===== config.mk =====
export PLATFORM = asap7
export DESIGN_NAME = rob_mc_flat
export DESIGN_NICKNAME = d
export VERILOG_FILES = /design/src/rtl/rob_mc_if.sv /design/src/rtl/rob_mc.sv /design/src/flat_wrapper.sv
export SDC_FILE = /design/constraint.sdc
export NUM_CORES = 2
export LEC_CHECK = 0
export ABC_CLOCK_PERIOD_IN_PS = 1120
export BUFFER_PORTS_ARGS = -buffer_cell BUFx4_ASAP7_75t_R
export CORE_AREA = 1 1 52.4 52.6
export CORNER = WC
export CTS_BUF_LIST = BUFx8_ASAP7_75t_R
export DETAILED_ROUTE_END_ITERATION = 10
export DIE_AREA = 0 0 53.4 53.6
export GPL_TIMING_DRIVEN = 0
export PLACE_DENSITY_LB_ADDON = 0.15
export RECOVER_POWER = 100
export SLEW_MARGIN = 10
export SYNTH_ARGS = -nofsm -noshare
export SYNTH_HDL_FRONTEND = slang
export SYNTH_SLANG_ARGS = --single-unit

===== constraint.sdc =====
# times in ps, capacitances in fF
create_clock -name clk -period 1120 [get_ports clk]
set_clock_uncertainty 10 [all_clocks]
set_input_delay 168 -clock clk [delete_from_list [all_inputs] [get_ports clk]]
set_output_delay 168 -clock clk [all_outputs]
set_load 1 [all_outputs]

===== src/rtl/rob_mc_if.sv =====
// rob_mc_if: bundles the dispatch, completion, lookup, commit and flush
// signals of the reorder buffer. clk and rst stay plain ports on the module.
// Optional exception signals exist only when ROB_MC_EXC_EN is defined.
interface rob_mc_if #(
  parameter int DEPTH    = 16,
  parameter int PTR_W    = $clog2(DEPTH),
  parameter int CDB_N    = 2,
  parameter int COMMIT_W = 2
);
  logic                      disp_valid;
  logic                      disp_ready;
  logic [31:0]               disp_inst;
  logic [31:0]               disp_pc;
  logic                      disp_has_rd;
  logic [PTR_W-1:0]          disp_id;
  logic [CDB_N-1:0]          cdb_wr;
  logic [CDB_N*PTR_W-1:0]    cdb_id;
  logic [CDB_N*32-1:0]       cdb_wdata;
  logic [2*PTR_W-1:0]        lk_id;
  logic [1:0]                lk_ready;
  logic [63:0]               lk_wdata;
  logic [COMMIT_W-1:0]       cmt_valid;
  logic [COMMIT_W-1:0]       cmt_rd_wr;
  logic [COMMIT_W*5-1:0]     cmt_rd;
  logic [COMMIT_W*32-1:0]    cmt_wdata;
  logic [COMMIT_W*32-1:0]    cmt_pc;
  logic [COMMIT_W*PTR_W-1:0] cmt_id;
  logic                      flush;
  logic [PTR_W:0]            count;
  logic                      empty;
`ifdef ROB_MC_EXC_EN
  logic [CDB_N-1:0]          cdb_exc;
  logic                      exc_req;
  logic [31:0]               exc_pc;
`endif

  // The reorder buffer side.
  modport slave (
    input  disp_valid, disp_inst, disp_pc, disp_has_rd,
    output disp_ready, disp_id,
    input  cdb_wr, cdb_id, cdb_wdata,
    input  lk_id,
    output lk_ready, lk_wdata,
    output cmt_valid, cmt_rd_wr, cmt_rd, cmt_wdata, cmt_pc, cmt_id,
    input  flush,
    output count, empty
`ifdef ROB_MC_EXC_EN
    , input cdb_exc,
    output exc_req, exc_pc
`endif
  );

  // The dispatch / execute / retire side.
  modport master (
    output disp_valid, disp_inst, disp_pc, disp_has_rd,
    input  disp_ready, disp_id,
    output cdb_wr, cdb_id, cdb_wdata,
    output lk_id,
    input  lk_ready, lk_wdata,
    input  cmt_valid, cmt_rd_wr, cmt_rd, cmt_wdata, cmt_pc, cmt_id,
    output flush,
    input  count, empty
`ifdef ROB_MC_EXC_EN
    , output cdb_exc,
    input  exc_req, exc_pc
`endif
  );
endinterface


===== src/rtl/rob_mc.sv =====
// rob_mc: multi-port reorder buffer. Allocates one entry per dispatch,
// takes results from CDB_N completion buses, serves two operand lookups
// with same-cycle CDB bypass, and retires up to COMMIT_W ready entries per
// cycle in program order. Define ROB_MC_EXC_EN to add per-entry exception
// tracking that halts retirement at an excepting entry.
module rob_mc #(
  parameter int DEPTH    = 16,
  parameter int PTR_W    = $clog2(DEPTH),
  parameter int CDB_N    = 2,
  parameter int COMMIT_W = 2
) (
  input logic     clk,
  input logic     rst,
  rob_mc_if.slave bus
);
  // Control state (reset)
  logic [DEPTH-1:0] vld_q;
  logic [DEPTH-1:0] rdy_q;
  logic [PTR_W-1:0] hptr_q;
  logic [PTR_W-1:0] tptr_q;
  logic [PTR_W:0]   count_q;
`ifdef ROB_MC_EXC_EN
  logic [DEPTH-1:0] exc_q;
`endif

  // Payload state (never reset; only read while the entry is valid).
  // Only the rd field of the instruction word is consumed at retire.
  logic [31:0]      pc_q    [DEPTH];
  logic [4:0]       rd_q    [DEPTH];
  logic [31:0]      wdata_q [DEPTH];
  logic [DEPTH-1:0] has_rd_q;

  logic           disp_rdy;
  logic           disp_fire;
  logic [PTR_W:0] retired;
  logic           unused_inst;

  assign unused_inst = ^{bus.disp_inst[31:12], bus.disp_inst[6:0]};

  assign disp_rdy       = (count_q != (PTR_W+1)'(DEPTH)) & ~bus.flush;
  assign disp_fire      = bus.disp_valid & disp_rdy;
  assign bus.disp_ready = disp_rdy;
  assign bus.disp_id    = tptr_q;
  assign bus.count      = count_q;
  assign bus.empty      = (count_q == '0);

`ifdef ROB_MC_EXC_EN
  // Head entry carries an exception: hold it and request a redirect.
  assign bus.exc_req = vld_q[hptr_q] & rdy_q[hptr_q] & exc_q[hptr_q];
  assign bus.exc_pc  = bus.exc_req ? pc_q[hptr_q] : 32'd0;
`endif

  // Commit lanes: consecutive valid+ready entries from the head.
  always_comb begin
    logic             chain;
    logic [PTR_W-1:0] idx;
    bus.cmt_valid = '0;
    bus.cmt_rd_wr = '0;
    bus.cmt_rd    = '0;
    bus.cmt_wdata = '0;
    bus.cmt_pc    = '0;
    bus.cmt_id    = '0;
    retired       = '0;
    chain         = ~bus.flush;
    idx           = hptr_q;
    for (int k = 0; k < COMMIT_W; k++) begin
      idx   = hptr_q + PTR_W'(k);
`ifdef ROB_MC_EXC_EN
      chain = chain & vld_q[idx] & rdy_q[idx] & ~exc_q[idx];
`else
      chain = chain & vld_q[idx] & rdy_q[idx];
`endif
      if (chain) begin
        bus.cmt_valid[k]               = 1'b1;
        bus.cmt_rd_wr[k]               = has_rd_q[idx];
        bus.cmt_rd[k*5 +: 5]           = has_rd_q[idx] ? rd_q[idx] : 5'd0;
        bus.cmt_wdata[k*32 +: 32]      = wdata_q[idx];
        bus.cmt_pc[k*32 +: 32]         = pc_q[idx];
        bus.cmt_id[k*PTR_W +: PTR_W]   = idx;
        retired                        = retired + (PTR_W+1)'(1);
      end
    end
  end

  // Operand lookup: stored result first, else lowest matching CDB port.
  always_comb begin
    logic [PTR_W-1:0] sid;
    bus.lk_ready = '0;
    bus.lk_wdata = '0;
    sid          = '0;
    for (int s = 0; s < 2; s++) begin
      sid = bus.lk_id[s*PTR_W +: PTR_W];
      if (vld_q[sid] & rdy_q[sid]) begin
        bus.lk_ready[s]          = 1'b1;
        bus.lk_wdata[s*32 +: 32] = wdata_q[sid];
      end else begin
        for (int p = CDB_N-1; p >= 0; p--) begin
          if (bus.cdb_wr[p] && (bus.cdb_id[p*PTR_W +: PTR_W] == sid)) begin
            bus.lk_ready[s]          = 1'b1;
            bus.lk_wdata[s*32 +: 32] = bus.cdb_wdata[p*32 +: 32];
          end
        end
      end
    end
  end

  // Control update: completion, retire clear, allocation, pointers, count.
  always_ff @(posedge clk or negedge rst) begin
    if (!rst) begin
      vld_q   <= '0;
      rdy_q   <= '0;
      hptr_q  <= '0;
      tptr_q  <= '0;
      count_q <= '0;
`ifdef ROB_MC_EXC_EN
      exc_q   <= '0;
`endif
    end else if (bus.flush) begin
      vld_q   <= '0;
      rdy_q   <= '0;
      hptr_q  <= '0;
      tptr_q  <= '0;
      count_q <= '0;
`ifdef ROB_MC_EXC_EN
      exc_q   <= '0;
`endif
    end else begin
      // Descending port order so the lowest port's write lands last.
      for (int p = CDB_N-1; p >= 0; p--) begin
        if (bus.cdb_wr[p] && vld_q[bus.cdb_id[p*PTR_W +: PTR_W]]) begin
          rdy_q[bus.cdb_id[p*PTR_W +: PTR_W]] <= 1'b1;
`ifdef ROB_MC_EXC_EN
          exc_q[bus.cdb_id[p*PTR_W +: PTR_W]] <= bus.cdb_exc[p];
`endif
        end
      end
      for (int k = 0; k < COMMIT_W; k++) begin
        if (bus.cmt_valid[k]) begin
          vld_q[hptr_q + PTR_W'(k)] <= 1'b0;
          rdy_q[hptr_q + PTR_W'(k)] <= 1'b0;
        end
      end
      if (disp_fire) begin
        vld_q[tptr_q] <= 1'b1;
        rdy_q[tptr_q] <= 1'b0;
`ifdef ROB_MC_EXC_EN
        exc_q[tptr_q] <= 1'b0;
`endif
        tptr_q        <= tptr_q + PTR_W'(1);
      end
      hptr_q  <= hptr_q + retired[PTR_W-1:0];
      count_q <= count_q + (PTR_W+1)'(disp_fire) - retired;
    end
  end

  // Payload capture at dispatch and completion.
  always_ff @(posedge clk) begin
    if (disp_fire) begin
      pc_q[tptr_q]     <= bus.disp_pc;
      rd_q[tptr_q]     <= bus.disp_inst[11:7];
      has_rd_q[tptr_q] <= bus.disp_has_rd;
    end
    for (int p = CDB_N-1; p >= 0; p--) begin
      if (bus.cdb_wr[p] && !bus.flush && vld_q[bus.cdb_id[p*PTR_W +: PTR_W]]) begin
        wdata_q[bus.cdb_id[p*PTR_W +: PTR_W]] <= bus.cdb_wdata[p*32 +: 32];
      end
    end
  end
endmodule


===== src/flat_wrapper.sv =====
// flat-port wrapper written by rule: the top's interface ports become plain ports
module rob_mc_flat 
#(
  parameter int DEPTH    = 16,
  parameter int PTR_W    = $clog2(DEPTH),
  parameter int CDB_N    = 2,
  parameter int COMMIT_W = 2
)
  (clk, rst, bus_disp_valid, bus_disp_inst, bus_disp_pc, bus_disp_has_rd, bus_disp_ready, bus_disp_id, bus_cdb_wr, bus_cdb_id, bus_cdb_wdata, bus_lk_id, bus_lk_ready, bus_lk_wdata, bus_cmt_valid, bus_cmt_rd_wr, bus_cmt_rd, bus_cmt_wdata, bus_cmt_pc, bus_cmt_id, bus_flush, bus_count, bus_empty);
  rob_mc_if #(.DEPTH(DEPTH), .PTR_W(PTR_W), .CDB_N(CDB_N), .COMMIT_W(COMMIT_W)) bus_i ();
  input logic clk;
  input logic rst;
  input wire logic [$bits(bus_i.disp_valid)-1:0] bus_disp_valid;
  input wire logic [$bits(bus_i.disp_inst)-1:0] bus_disp_inst;
  input wire logic [$bits(bus_i.disp_pc)-1:0] bus_disp_pc;
  input wire logic [$bits(bus_i.disp_has_rd)-1:0] bus_disp_has_rd;
  output wire logic [$bits(bus_i.disp_ready)-1:0] bus_disp_ready;
  output wire logic [$bits(bus_i.disp_id)-1:0] bus_disp_id;
  input wire logic [$bits(bus_i.cdb_wr)-1:0] bus_cdb_wr;
  input wire logic [$bits(bus_i.cdb_id)-1:0] bus_cdb_id;
  input wire logic [$bits(bus_i.cdb_wdata)-1:0] bus_cdb_wdata;
  input wire logic [$bits(bus_i.lk_id)-1:0] bus_lk_id;
  output wire logic [$bits(bus_i.lk_ready)-1:0] bus_lk_ready;
  output wire logic [$bits(bus_i.lk_wdata)-1:0] bus_lk_wdata;
  output wire logic [$bits(bus_i.cmt_valid)-1:0] bus_cmt_valid;
  output wire logic [$bits(bus_i.cmt_rd_wr)-1:0] bus_cmt_rd_wr;
  output wire logic [$bits(bus_i.cmt_rd)-1:0] bus_cmt_rd;
  output wire logic [$bits(bus_i.cmt_wdata)-1:0] bus_cmt_wdata;
  output wire logic [$bits(bus_i.cmt_pc)-1:0] bus_cmt_pc;
  output wire logic [$bits(bus_i.cmt_id)-1:0] bus_cmt_id;
  input wire logic [$bits(bus_i.flush)-1:0] bus_flush;
  output wire logic [$bits(bus_i.count)-1:0] bus_count;
  output wire logic [$bits(bus_i.empty)-1:0] bus_empty;
  assign bus_i.disp_valid = bus_disp_valid;
  assign bus_i.disp_inst = bus_disp_inst;
  assign bus_i.disp_pc = bus_disp_pc;
  assign bus_i.disp_has_rd = bus_disp_has_rd;
  assign bus_disp_ready = bus_i.disp_ready;
  assign bus_disp_id = bus_i.disp_id;
  assign bus_i.cdb_wr = bus_cdb_wr;
  assign bus_i.cdb_id = bus_cdb_id;
  assign bus_i.cdb_wdata = bus_cdb_wdata;
  assign bus_i.lk_id = bus_lk_id;
  assign bus_lk_ready = bus_i.lk_ready;
  assign bus_lk_wdata = bus_i.lk_wdata;
  assign bus_cmt_valid = bus_i.cmt_valid;
  assign bus_cmt_rd_wr = bus_i.cmt_rd_wr;
  assign bus_cmt_rd = bus_i.cmt_rd;
  assign bus_cmt_wdata = bus_i.cmt_wdata;
  assign bus_cmt_pc = bus_i.cmt_pc;
  assign bus_cmt_id = bus_i.cmt_id;
  assign bus_i.flush = bus_flush;
  assign bus_count = bus_i.count;
  assign bus_empty = bus_i.empty;
  rob_mc #(.DEPTH(DEPTH), .PTR_W(PTR_W), .CDB_N(CDB_N), .COMMIT_W(COMMIT_W)) u_core (.clk(clk), .rst(rst), .bus(bus_i));
endmodule

===== asap7_excerpts/config.mk =====
# Excerpt of asap7/config.mk
# A value set with ?= is a default, which the design's own settings replace.
export DONT_USE_CELLS          = *x1p*_ASAP7* *xp*_ASAP7*
export DONT_USE_CELLS          += SDF* ICG*
export IO_PLACER_H             ?= M4
export IO_PLACER_V             ?= M5
export PLACE_DENSITY ?= 0.60
export MIN_ROUTING_LAYER       ?= M2
export MIN_CLK_ROUTING_LAYER   ?= M4
export MAX_ROUTING_LAYER       ?= M7

===== asap7_excerpts/tech.lef =====
# Excerpt of asap7/lef/asap7_tech_1x_201209.lef
LAYER M1
  TYPE ROUTING ;
  DIRECTION VERTICAL ;
  PITCH 0.036 ;
  WIDTH 0.018 ;
END M1
LAYER M2
  TYPE ROUTING ;
  DIRECTION HORIZONTAL ;
  WIDTH 0.018 ;
  PITCH 0.045 0.036 ;
END M2
LAYER M3
  TYPE ROUTING ;
  DIRECTION VERTICAL ;
  PITCH 0.036 ;
  WIDTH 0.018 ;
END M3
LAYER M4
  TYPE ROUTING ;
  DIRECTION HORIZONTAL ;
  PITCH 0.048 ;
  WIDTH 0.024 ;
END M4
LAYER M5
  TYPE ROUTING ;
  DIRECTION VERTICAL ;
  PITCH 0.048 ;
  WIDTH 0.024 ;
END M5
LAYER M6
  TYPE ROUTING ;
  DIRECTION HORIZONTAL ;
  PITCH 0.064 ;
  WIDTH 0.032 ;
END M6
LAYER M7
  TYPE ROUTING ;
  DIRECTION VERTICAL ;
  PITCH 0.064 ;
  WIDTH 0.032 ;
  TYPE ROUTING ;
  DIRECTION VERTICAL ;
END M7
# Excerpt of asap7/lef/asap7sc7p5t_28_R_1x_220121a.lef
SITE asap7sc7p5t
  CLASS CORE ;
  SIZE 0.054 BY 0.270 ;
END asap7sc7p5t

===== asap7_excerpts/setRC.tcl =====
# Excerpt of asap7/setRC.tcl
# Resistance in kohm and capacitance in fF, per um of wire. Final timing uses extracted values instead.
set_layer_rc -layer M2 -resistance 4.62311E-02 -capacitance 1.84542E-01
set_layer_rc -layer M3 -resistance 3.63251E-02 -capacitance 1.53955E-01
set_layer_rc -layer M4 -resistance 2.03083E-02 -capacitance 1.89434E-01
set_layer_rc -layer M5 -resistance 1.93005E-02 -capacitance 1.71593E-01
set_layer_rc -layer M6 -resistance 1.18619E-02 -capacitance 1.76146E-01
set_layer_rc -layer M7 -resistance 1.25311E-02 -capacitance 1.47030E-01
set_wire_rc -signal -resistance 3.23151E-02 -capacitance 1.73323E-01
set_wire_rc -clock -resistance 5.13971E-02 -capacitance 1.44549E-01

===== asap7_excerpts/cells.lib =====
/* Excerpt of the cell library that the flow read, with its values unchanged. It holds, for a
   selection of cell families, the type with the most instances after synthesis. It also covers part
   of the worst setup path after synthesis. Delay tables are given for some arcs of that path. Where
   several tables fit an arc's edges, the slowest sets its delay; tables that set no delay on this
   path are left out. Further tables are examples, with their first few index points only. All files
   have the units and conditions of the first. Everything else is left out. */
/* asap7/lib/NLDM/asap7sc7p5t_AO_RVT_SS_nldm_211120.lib.gz */
library (asap7sc7p5t_AO_RVT_SS_nldm_211120) {
  delay_model : table_lookup;
  capacitive_load_unit (1,ff);
  leakage_power_unit : "1pW";
  time_unit : "1ps";
  voltage_unit : "1V";
  nom_temperature : 100;
  nom_voltage : 0.63;
  operating_conditions (PVT_0P63V_100C) {
    process : 1;
    temperature : 100;
    voltage : 0.63;
  }
  cell (AO21x1_ASAP7_75t_R) {
    area : 0.08748;
    leakage_power () {
      value : 1595.57;
    }
    pin (Y) {
      direction : output;
      function : "(A1 * A2) + (B)";
    }
    pin (A1) {
      direction : input;
      capacitance : 0.514506;
    }
    pin (A2) {
      direction : input;
      capacitance : 0.528252;
    }
    pin (B) {
      direction : input;
      capacitance : 0.529141;
    }
  }
}
/* asap7/lib/NLDM/asap7sc7p5t_INVBUF_RVT_SS_nldm_220122.lib.gz */
library (asap7sc7p5t_INVBUF_RVT_SS_nldm_211120) {
  lu_table_template (delay_template_7x7_x1) {
    variable_1 : input_net_transition;
    variable_2 : total_output_net_capacitance;
  }
  cell (BUFx2_ASAP7_75t_R) {
    area : 0.0729;
    leakage_power () {
      value : 1885.9;
    }
    pin (Y) {
      direction : output;
      function : "A";
      timing () {
        related_pin : "A";
        timing_sense : positive_unate;
        timing_type : combinational;
        cell_fall (delay_template_7x7_x1) {
          index_1 ("5, 10, 20, 40, 80, 160, 320");
          index_2 ("1.44, 2.88, 5.76, 11.52, 23.04, 46.08, 92.16");
          values ( \
            "27.6902, 32.3373, 40.2369, 54.6986, 82.7959, 138.678, 250.223", \
            "29.3422, 33.9744, 41.8852, 56.3616, 84.4575, 140.361, 251.908", \
            "32.9584, 37.607, 45.5072, 60.0092, 88.1342, 144.035, 255.588", \
            "39.9892, 44.6455, 52.5143, 66.8659, 94.9252, 150.788, 262.339", \
            "51.0861, 56.051, 64.2226, 78.8034, 106.827, 162.144, 273.686", \
            "65.5947, 71.0918, 79.6918, 94.6481, 122.853, 178.479, 288.892", \
            "84.2326, 90.3932, 99.7744, 115.247, 143.56, 199.475, 310.949" \
          );
        }
      }
    }
    pin (A) {
      direction : input;
      capacitance : 0.5065;
    }
  }
}
/* asap7/lib/NLDM/asap7sc7p5t_OA_RVT_SS_nldm_211120.lib.gz */
library (asap7sc7p5t_OA_RVT_SS_nldm_211120) {
  lu_table_template (delay_template_7x7_x1) {
    variable_1 : input_net_transition;
    variable_2 : total_output_net_capacitance;
  }
  power_lut_template (power_template_7x7_x1) {
    variable_1 : input_transition_time;
    variable_2 : total_output_net_capacitance;
  }
  cell (OA211x2_ASAP7_75t_R) {
    area : 0.11664;
    leakage_power () {
      value : 2244.72;
    }
    pin (Y) {
      direction : output;
      function : "(A1 * B * C) + (A2 * B * C)";
      timing () {
        related_pin : "B";
        timing_sense : positive_unate;
        timing_type : combinational;
        when : "(A1 * A2 * C)";
        cell_fall (delay_template_7x7_x1) {
          index_1 ("5, 10, 20, 40, 80, 160, 320");
          index_2 ("1.44, 2.88, 5.76, 11.52, 23.04, 46.08, 92.16");
          values ( \
            "52.6754, 58.8834, 68.6641, 84.8274, 114.046, 170.411, 282.341", \
            "54.3689, 60.5942, 70.3764, 86.6268, 115.854, 172.225, 284.156", \
            "57.5715, 63.7942, 73.5612, 89.8033, 119.07, 175.448, 287.356", \
            "64.5959, 70.8144, 80.6286, 96.8584, 126.142, 182.533, 294.458", \
            "79.7972, 85.8514, 95.6142, 111.83, 141.093, 197.478, 309.389", \
            "105.545, 112.206, 122.343, 138.857, 168.102, 224.511, 336.308", \
            "141.372, 148.87, 160.256, 177.742, 207.79, 264.297, 376.009" \
          );
        }
      }
      internal_power () {
        related_pin : "C";
        when : "(!A1 * A2 * B)";
        rise_power (power_template_7x7_x1) {
          index_1 ("5, 10, 20");
          index_2 ("1.44, 2.88, 5.76");
          values ( \
            "0.144204, 0.147983, 0.153356", \
            "0.143526, 0.147316, 0.152739", \
            "0.142332, 0.146423, 0.15177" \
          );
        }
      }
    }
    pin (A1) {
      direction : input;
      capacitance : 0.452518;
    }
    pin (A2) {
      direction : input;
      capacitance : 0.481403;
    }
    pin (B) {
      direction : input;
      capacitance : 0.364942;
    }
    pin (C) {
      direction : input;
      capacitance : 0.375156;
    }
  }
}
/* asap7/lib/NLDM/asap7sc7p5t_SEQ_RVT_SS_nldm_220123.lib */
library (asap7sc7p5t_SEQ_RVT_SS_nldm_220123) {
  power_lut_template (passive_power_template_7x1) {
    variable_1 : input_transition_time;
  }
  cell (DFFHQNx1_ASAP7_75t_R) {
    area : 0.2916;
    leakage_power () {
      value : 3148.24;
    }
    pin (QN) {
      direction : output;
      function : "IQN";
    }
    pin (CLK) {
      direction : input;
      capacitance : 0.446638;
      internal_power () {
        when : "(!D * !QN)";
        fall_power (passive_power_template_7x1) {
          index_1 ("5, 10");
          values ( \
            "0.451302, 0.449199" \
          );
        }
      }
    }
    pin (D) {
      direction : input;
      capacitance : 0.524726;
    }
    ff (IQN,IQNN) {
      clocked_on : "CLK";
      next_state : "!D";
    }
  }
}
/* asap7/lib/NLDM/asap7sc7p5t_SIMPLE_RVT_SS_nldm_211120.lib.gz */
library (asap7sc7p5t_SIMPLE_RVT_SS_nldm_211120) {
  cell (NAND2x1_ASAP7_75t_R) {
    area : 0.08748;
    leakage_power () {
      value : 1019.9;
    }
    pin (Y) {
      direction : output;
      function : "(!A) + (!B)";
    }
    pin (A) {
      direction : input;
      capacitance : 0.924899;
    }
    pin (B) {
      direction : input;
      capacitance : 0.924444;
    }
  }
}

## Cells and area after synthesis, for the excerpt's cell types

Instances and area:

| cell | number | total area (sq um) |
|---|---|---|
| OA211x2 | 1,379 | 160.847 |
| NAND2x1 | 1,280 | 111.974 |
| AO21x1 | 1,223 | 106.988 |
| DFFHQNx1 | 1,120 | 326.592 |
| BUFx2 | 1,065 | 77.638 |
| other types (42) | 4,096 | 396.314 |
| all cells | 10,163 | 1,180.353 |

## Worst setup path after synthesis, arc by arc

Ideal clock, no wire load.

| start of the path | value |
|---|---|
| kind | flip-flop to flip-flop |
| clock arrival at the launching flip-flop | 0.0 ps |

Arc by arc:

| cell | timing arc | edge in and out | slew at the input (ps) | load (fF) | arc delay (ps) |
|---|---|---|---|---|---|
| DFFASRHQNx1 | CLK -> QN | rise -> fall | 0.0 | 2.88 | 102.0 |
| BUFx6f | A -> Y | fall -> fall | 60.1 | 10.77 | 49.4 |
| NOR2x2 | B -> Y | fall -> rise | 26.6 | 1.81 | 19.4 |
| XNOR2x2 | B -> Y | rise -> fall | 24.2 | 1.06 | 55.6 |
| BUFx2 | A -> Y | fall -> fall | 17.1 | 5.49 | 43.7 |
| OR4x1 | A -> Y | fall -> fall | 34.2 | 0.49 | 53.8 |
| AO33x2 | B1 -> Y | fall -> fall | 20.0 | 3.14 | 68.9 |
| OA211x2 | B -> Y | fall -> fall | 33.5 | 2.04 | 64.9 |
| XNOR2x2 | B -> Y | fall -> fall | 27.6 | 2.43 | 49.0 |
| OR2x2 | B -> Y | fall -> fall | 23.9 | 1.68 | 40.9 |
| FAx1 | A -> CON | fall -> rise | 18.9 | 1.67 | 45.7 |
| INVx1 | A -> Y | rise -> fall | 79.2 | 2.87 | 43.7 |
| FAx1 | B -> CON | fall -> rise | 46.9 | 0.90 | 45.7 |
| XNOR2x2 | A -> Y | rise -> fall | 64.3 | 0.77 | 64.9 |
| XNOR2x2 | B -> Y | fall -> rise | 16.2 | 0.49 | 42.2 |
| AND2x2 | B -> Y | rise -> rise | 14.9 | 0.53 | 27.6 |

| end of the path | value |
|---|---|
| data arrival time | 817.4 ps |
| required time | 1,076.1 ps |
| setup slack | 258.7 ps |

==> metrics.txt <==
run status finished with violations; failing checks max-slew violations, negative setup slack; worst min path class in2reg; Slew Limit Fails 46; CTS tree built; Starting Density 0.448; router iterations before antenna repair 6; VDD IR max 1.11 mV; count of cell types in the netlist 47; first-pass GRT wire length 78.5 mm; synthesis-to-layout area growth 8.07%; RSZ-0062 raised after global routing true; drt wl/cell 5.43 um; Die H 53.6 um; GR Util All Layers 0.244; Syn Inst Count 10,200; CP Max Fanout 10; worst slew pin tran 323 ps; power consumption 3.54 mW; Core ar. 0.00263 mm^2; drt total wl 61.9 mm; ant diodes 0; Gate power share 0.326; most numerous cell in the Yosys netlist OA211x2; largest cells by area after synthesis DFFHQNx1 28%, OA211x2 14%, NAND2x1 9.5%, AO21x1 9.1%, BUFx2 6.6%; CP startpoint kind flop; die width 53.4 um; clock latency on the worst-skew pair 193 ps; Residual DRC 0; die area 0.00286 mm^2; largest net degree at the start of global routing 46; average size of a mapped cell 0.116 um^2; Static Leak 17,000 nW; required time worst endpoint 942 ps; CTS Sinks 1,165; register bit total from synthesis 1,165; Buffers on Ports 342; Final nets 10,900; pre-CTS setup slack 97.9 ps; sequential element share of the synthesized area 0.291; Mapped Area 0.00118 mm^2; final setup vio count 29; Clock Power Share 0.256; GRT Max-Usage Layer M3; P_sw 1.09 mW; # IOs 378; Worst Setup Slack, final -14.5 ps; vias in the first global route 98,400; FP Rows 190; CTS buffer count 169; PD cells 2780 mW/mm^2; Async SR Flop Fraction 0.0386; slew margin rel. -0.0101; Commonest cells post-synth 1,379 x OA211x2, 1,280 x NAND2x1, 1,223 x AO21x1; Period Utilization, post-route 1.01; antenna-violating nets left 0; Reg power frac 0.417; Sw Share 0.309; CP arrival 956 ps; DP Wirelength 46.1 mm; Fillers 14,300; CTS max path bufs 4; Pint 2.43 mW; gp weighted congestion 0.768; Critical Path End Type output pin; H-tree depth 4; clk slew on worst S/H paths 23 ps; Synth Flop Type DFFHQNx1; WS Path Type reg2out; Fin. Hold Viols 0; Max Cap Viol 0; total grt overflow 0; Global Route M4 Usage 0.155; top cell type's share of synthesized area 0.277; via-per-instance ratio 10.7; Vias 122,000; minimum clock period 1134 ps; M3 GRT Util 0.456; Root Buffer BUFx8; yosys warns 1; largest area contributor in the synthesized netlist DFFHQNx1; share of cells above drive strength 1 0.394; M2 GRT Util 0.454; 1st-iter DRT viols 4,270; Fmax achieved 881 MHz
cells by family (layout without fill, tap and decap cells):
family          Yosys count  after routing  synth area share
compound gates         3662           3662             0.353
simple gates           3376           3376             0.251
buf+inv                1934           2554             0.101
flops                  1165           1165             0.291
xor+xnor                 23             23           0.00314
fa+ha+maj                 2              2          0.000346
other cells               1             45         0.0000371
per-stage QoR:
stage	TNS, ps	hold WS, ps	cells	instance area (um^2)	utilization
global route	-191	14.8	11400	1280	0.484
finish	-165	26.3	11400	1280	0.484
CTS	-10.8	12.6	11400	1280	0.484
global placement	0	89.3	11100	1230	0.468
detailed placement	0	89.9	11100	1230	0.468
floorplan	0	84.0	10200	1180	-
layer usage:
layer	part of all wire	up-vias	routed length, um
M1	-	37300	-
M2	0.26	64100	16300
M3	0.43	16400	26600
M4	0.20	3891	12300
M5	0.099	429	6110
M6	0.0073	51	449
M7	0.0019	-	120
worst paths after layout:
path                            cells after the start              start                     to  slack (ps)
worst max-delay path                               11   u_core.hptr_q[1]      bus_cmt_wdata[56]         -14
worst min-delay path                                2    bus_disp_pc[19]    u_core.pc_q[10][19]          26
worst max register to register                     16   u_core.hptr_q[1]    u_core.bus.count[3]          93
worst min register to register                      2  u_core.pc_q[0][4]      u_core.pc_q[0][4]          92
max in group asynchronous                           2                rst        u_core.vld_q[2]         966
min in group asynchronous                           2                rst  u_core.bus.disp_id[1]          64
cells in the final DEF (no fill, tap or decap), types with 22 or more instances in the layout:
cell type,synthesis,routed
OA211x2,1379,1379
NAND2x1,1280,1283
AO21x1,1223,1223
DFFHQNx1,1120,1120
BUFx2,1065,975
INVx1,801,846
NOR2x1,735,736
OR3x1,561,561
AND2x2,401,402
AO222x2,358,358
BUFx4,0,342
OA21x2,324,324
AND3x1,299,301
BUFx8,0,209
AO221x1,129,129
BUFx3,47,117
AOI211x1,65,65
AO32x1,62,62
OR2x2,58,58
AOI21x1,55,55
AO22x1,46,46
DFFASRHQNx1,45,45
TIEHIx1,1,45
BUFx4f,8,27
INVx2,4,22
power by group through the flow:
stage                     logic [mW]  clock network (mW)  registers (mW)
after CTS                       1.12               0.885            1.47
after global placement          1.10                   0            1.50
after global routing            1.17               0.925            1.49
after detailed placement        1.11                   0            1.50
final                           1.16               0.907            1.48
after floorplan                0.933                   0            1.48
layout make-up:
cell class	instances	area, um^2	share of cell area
multi-input combinational	7063	717	0.562
sequential	1165	344	0.269
buffer	1127	85.8	0.0673
clock buffer	209	36.6	0.0287
inverter	806	35.3	0.0277
timing repair buffer	344	35.0	0.0275
tap	572	16.7	0.0131
clock inverter	68	3.43	0.00269
tie	45	1.97	0.00154
flip-flops by register name, summed over array words and instances (netlist names):
name,flops
u_core.rd_q,80
u_core.bus.disp_id,4
u_core.rdy_q,16
u_core.vld_q,16
u_core.pc_q,512
u_core.has_rd_q,16
u_core.hptr_q,4
u_core.bus.count,5
u_core.wdata_q,512
worst max-delay path, cell delays in order (launching register included):
cell	delay [ps]
DFFASRHQNx1	105
BUFx3	60
BUFx3	65
BUFx3	78
BUFx3	79
BUFx3	75
NAND2x1	20
OA211x2	55
OR3x1	55
OA211x2	66
OA21x2	45
BUFx4	42
what timing repair did:
action                                  4_1_cts  5_1_grt
hold buffers                                  1        0
hold endpoints to repair                     33        0
setup buffers                                 1        0
resized for setup                           115       39
endpoints found under the setup margin      139      108
Power figures use the tool's default switching activity.
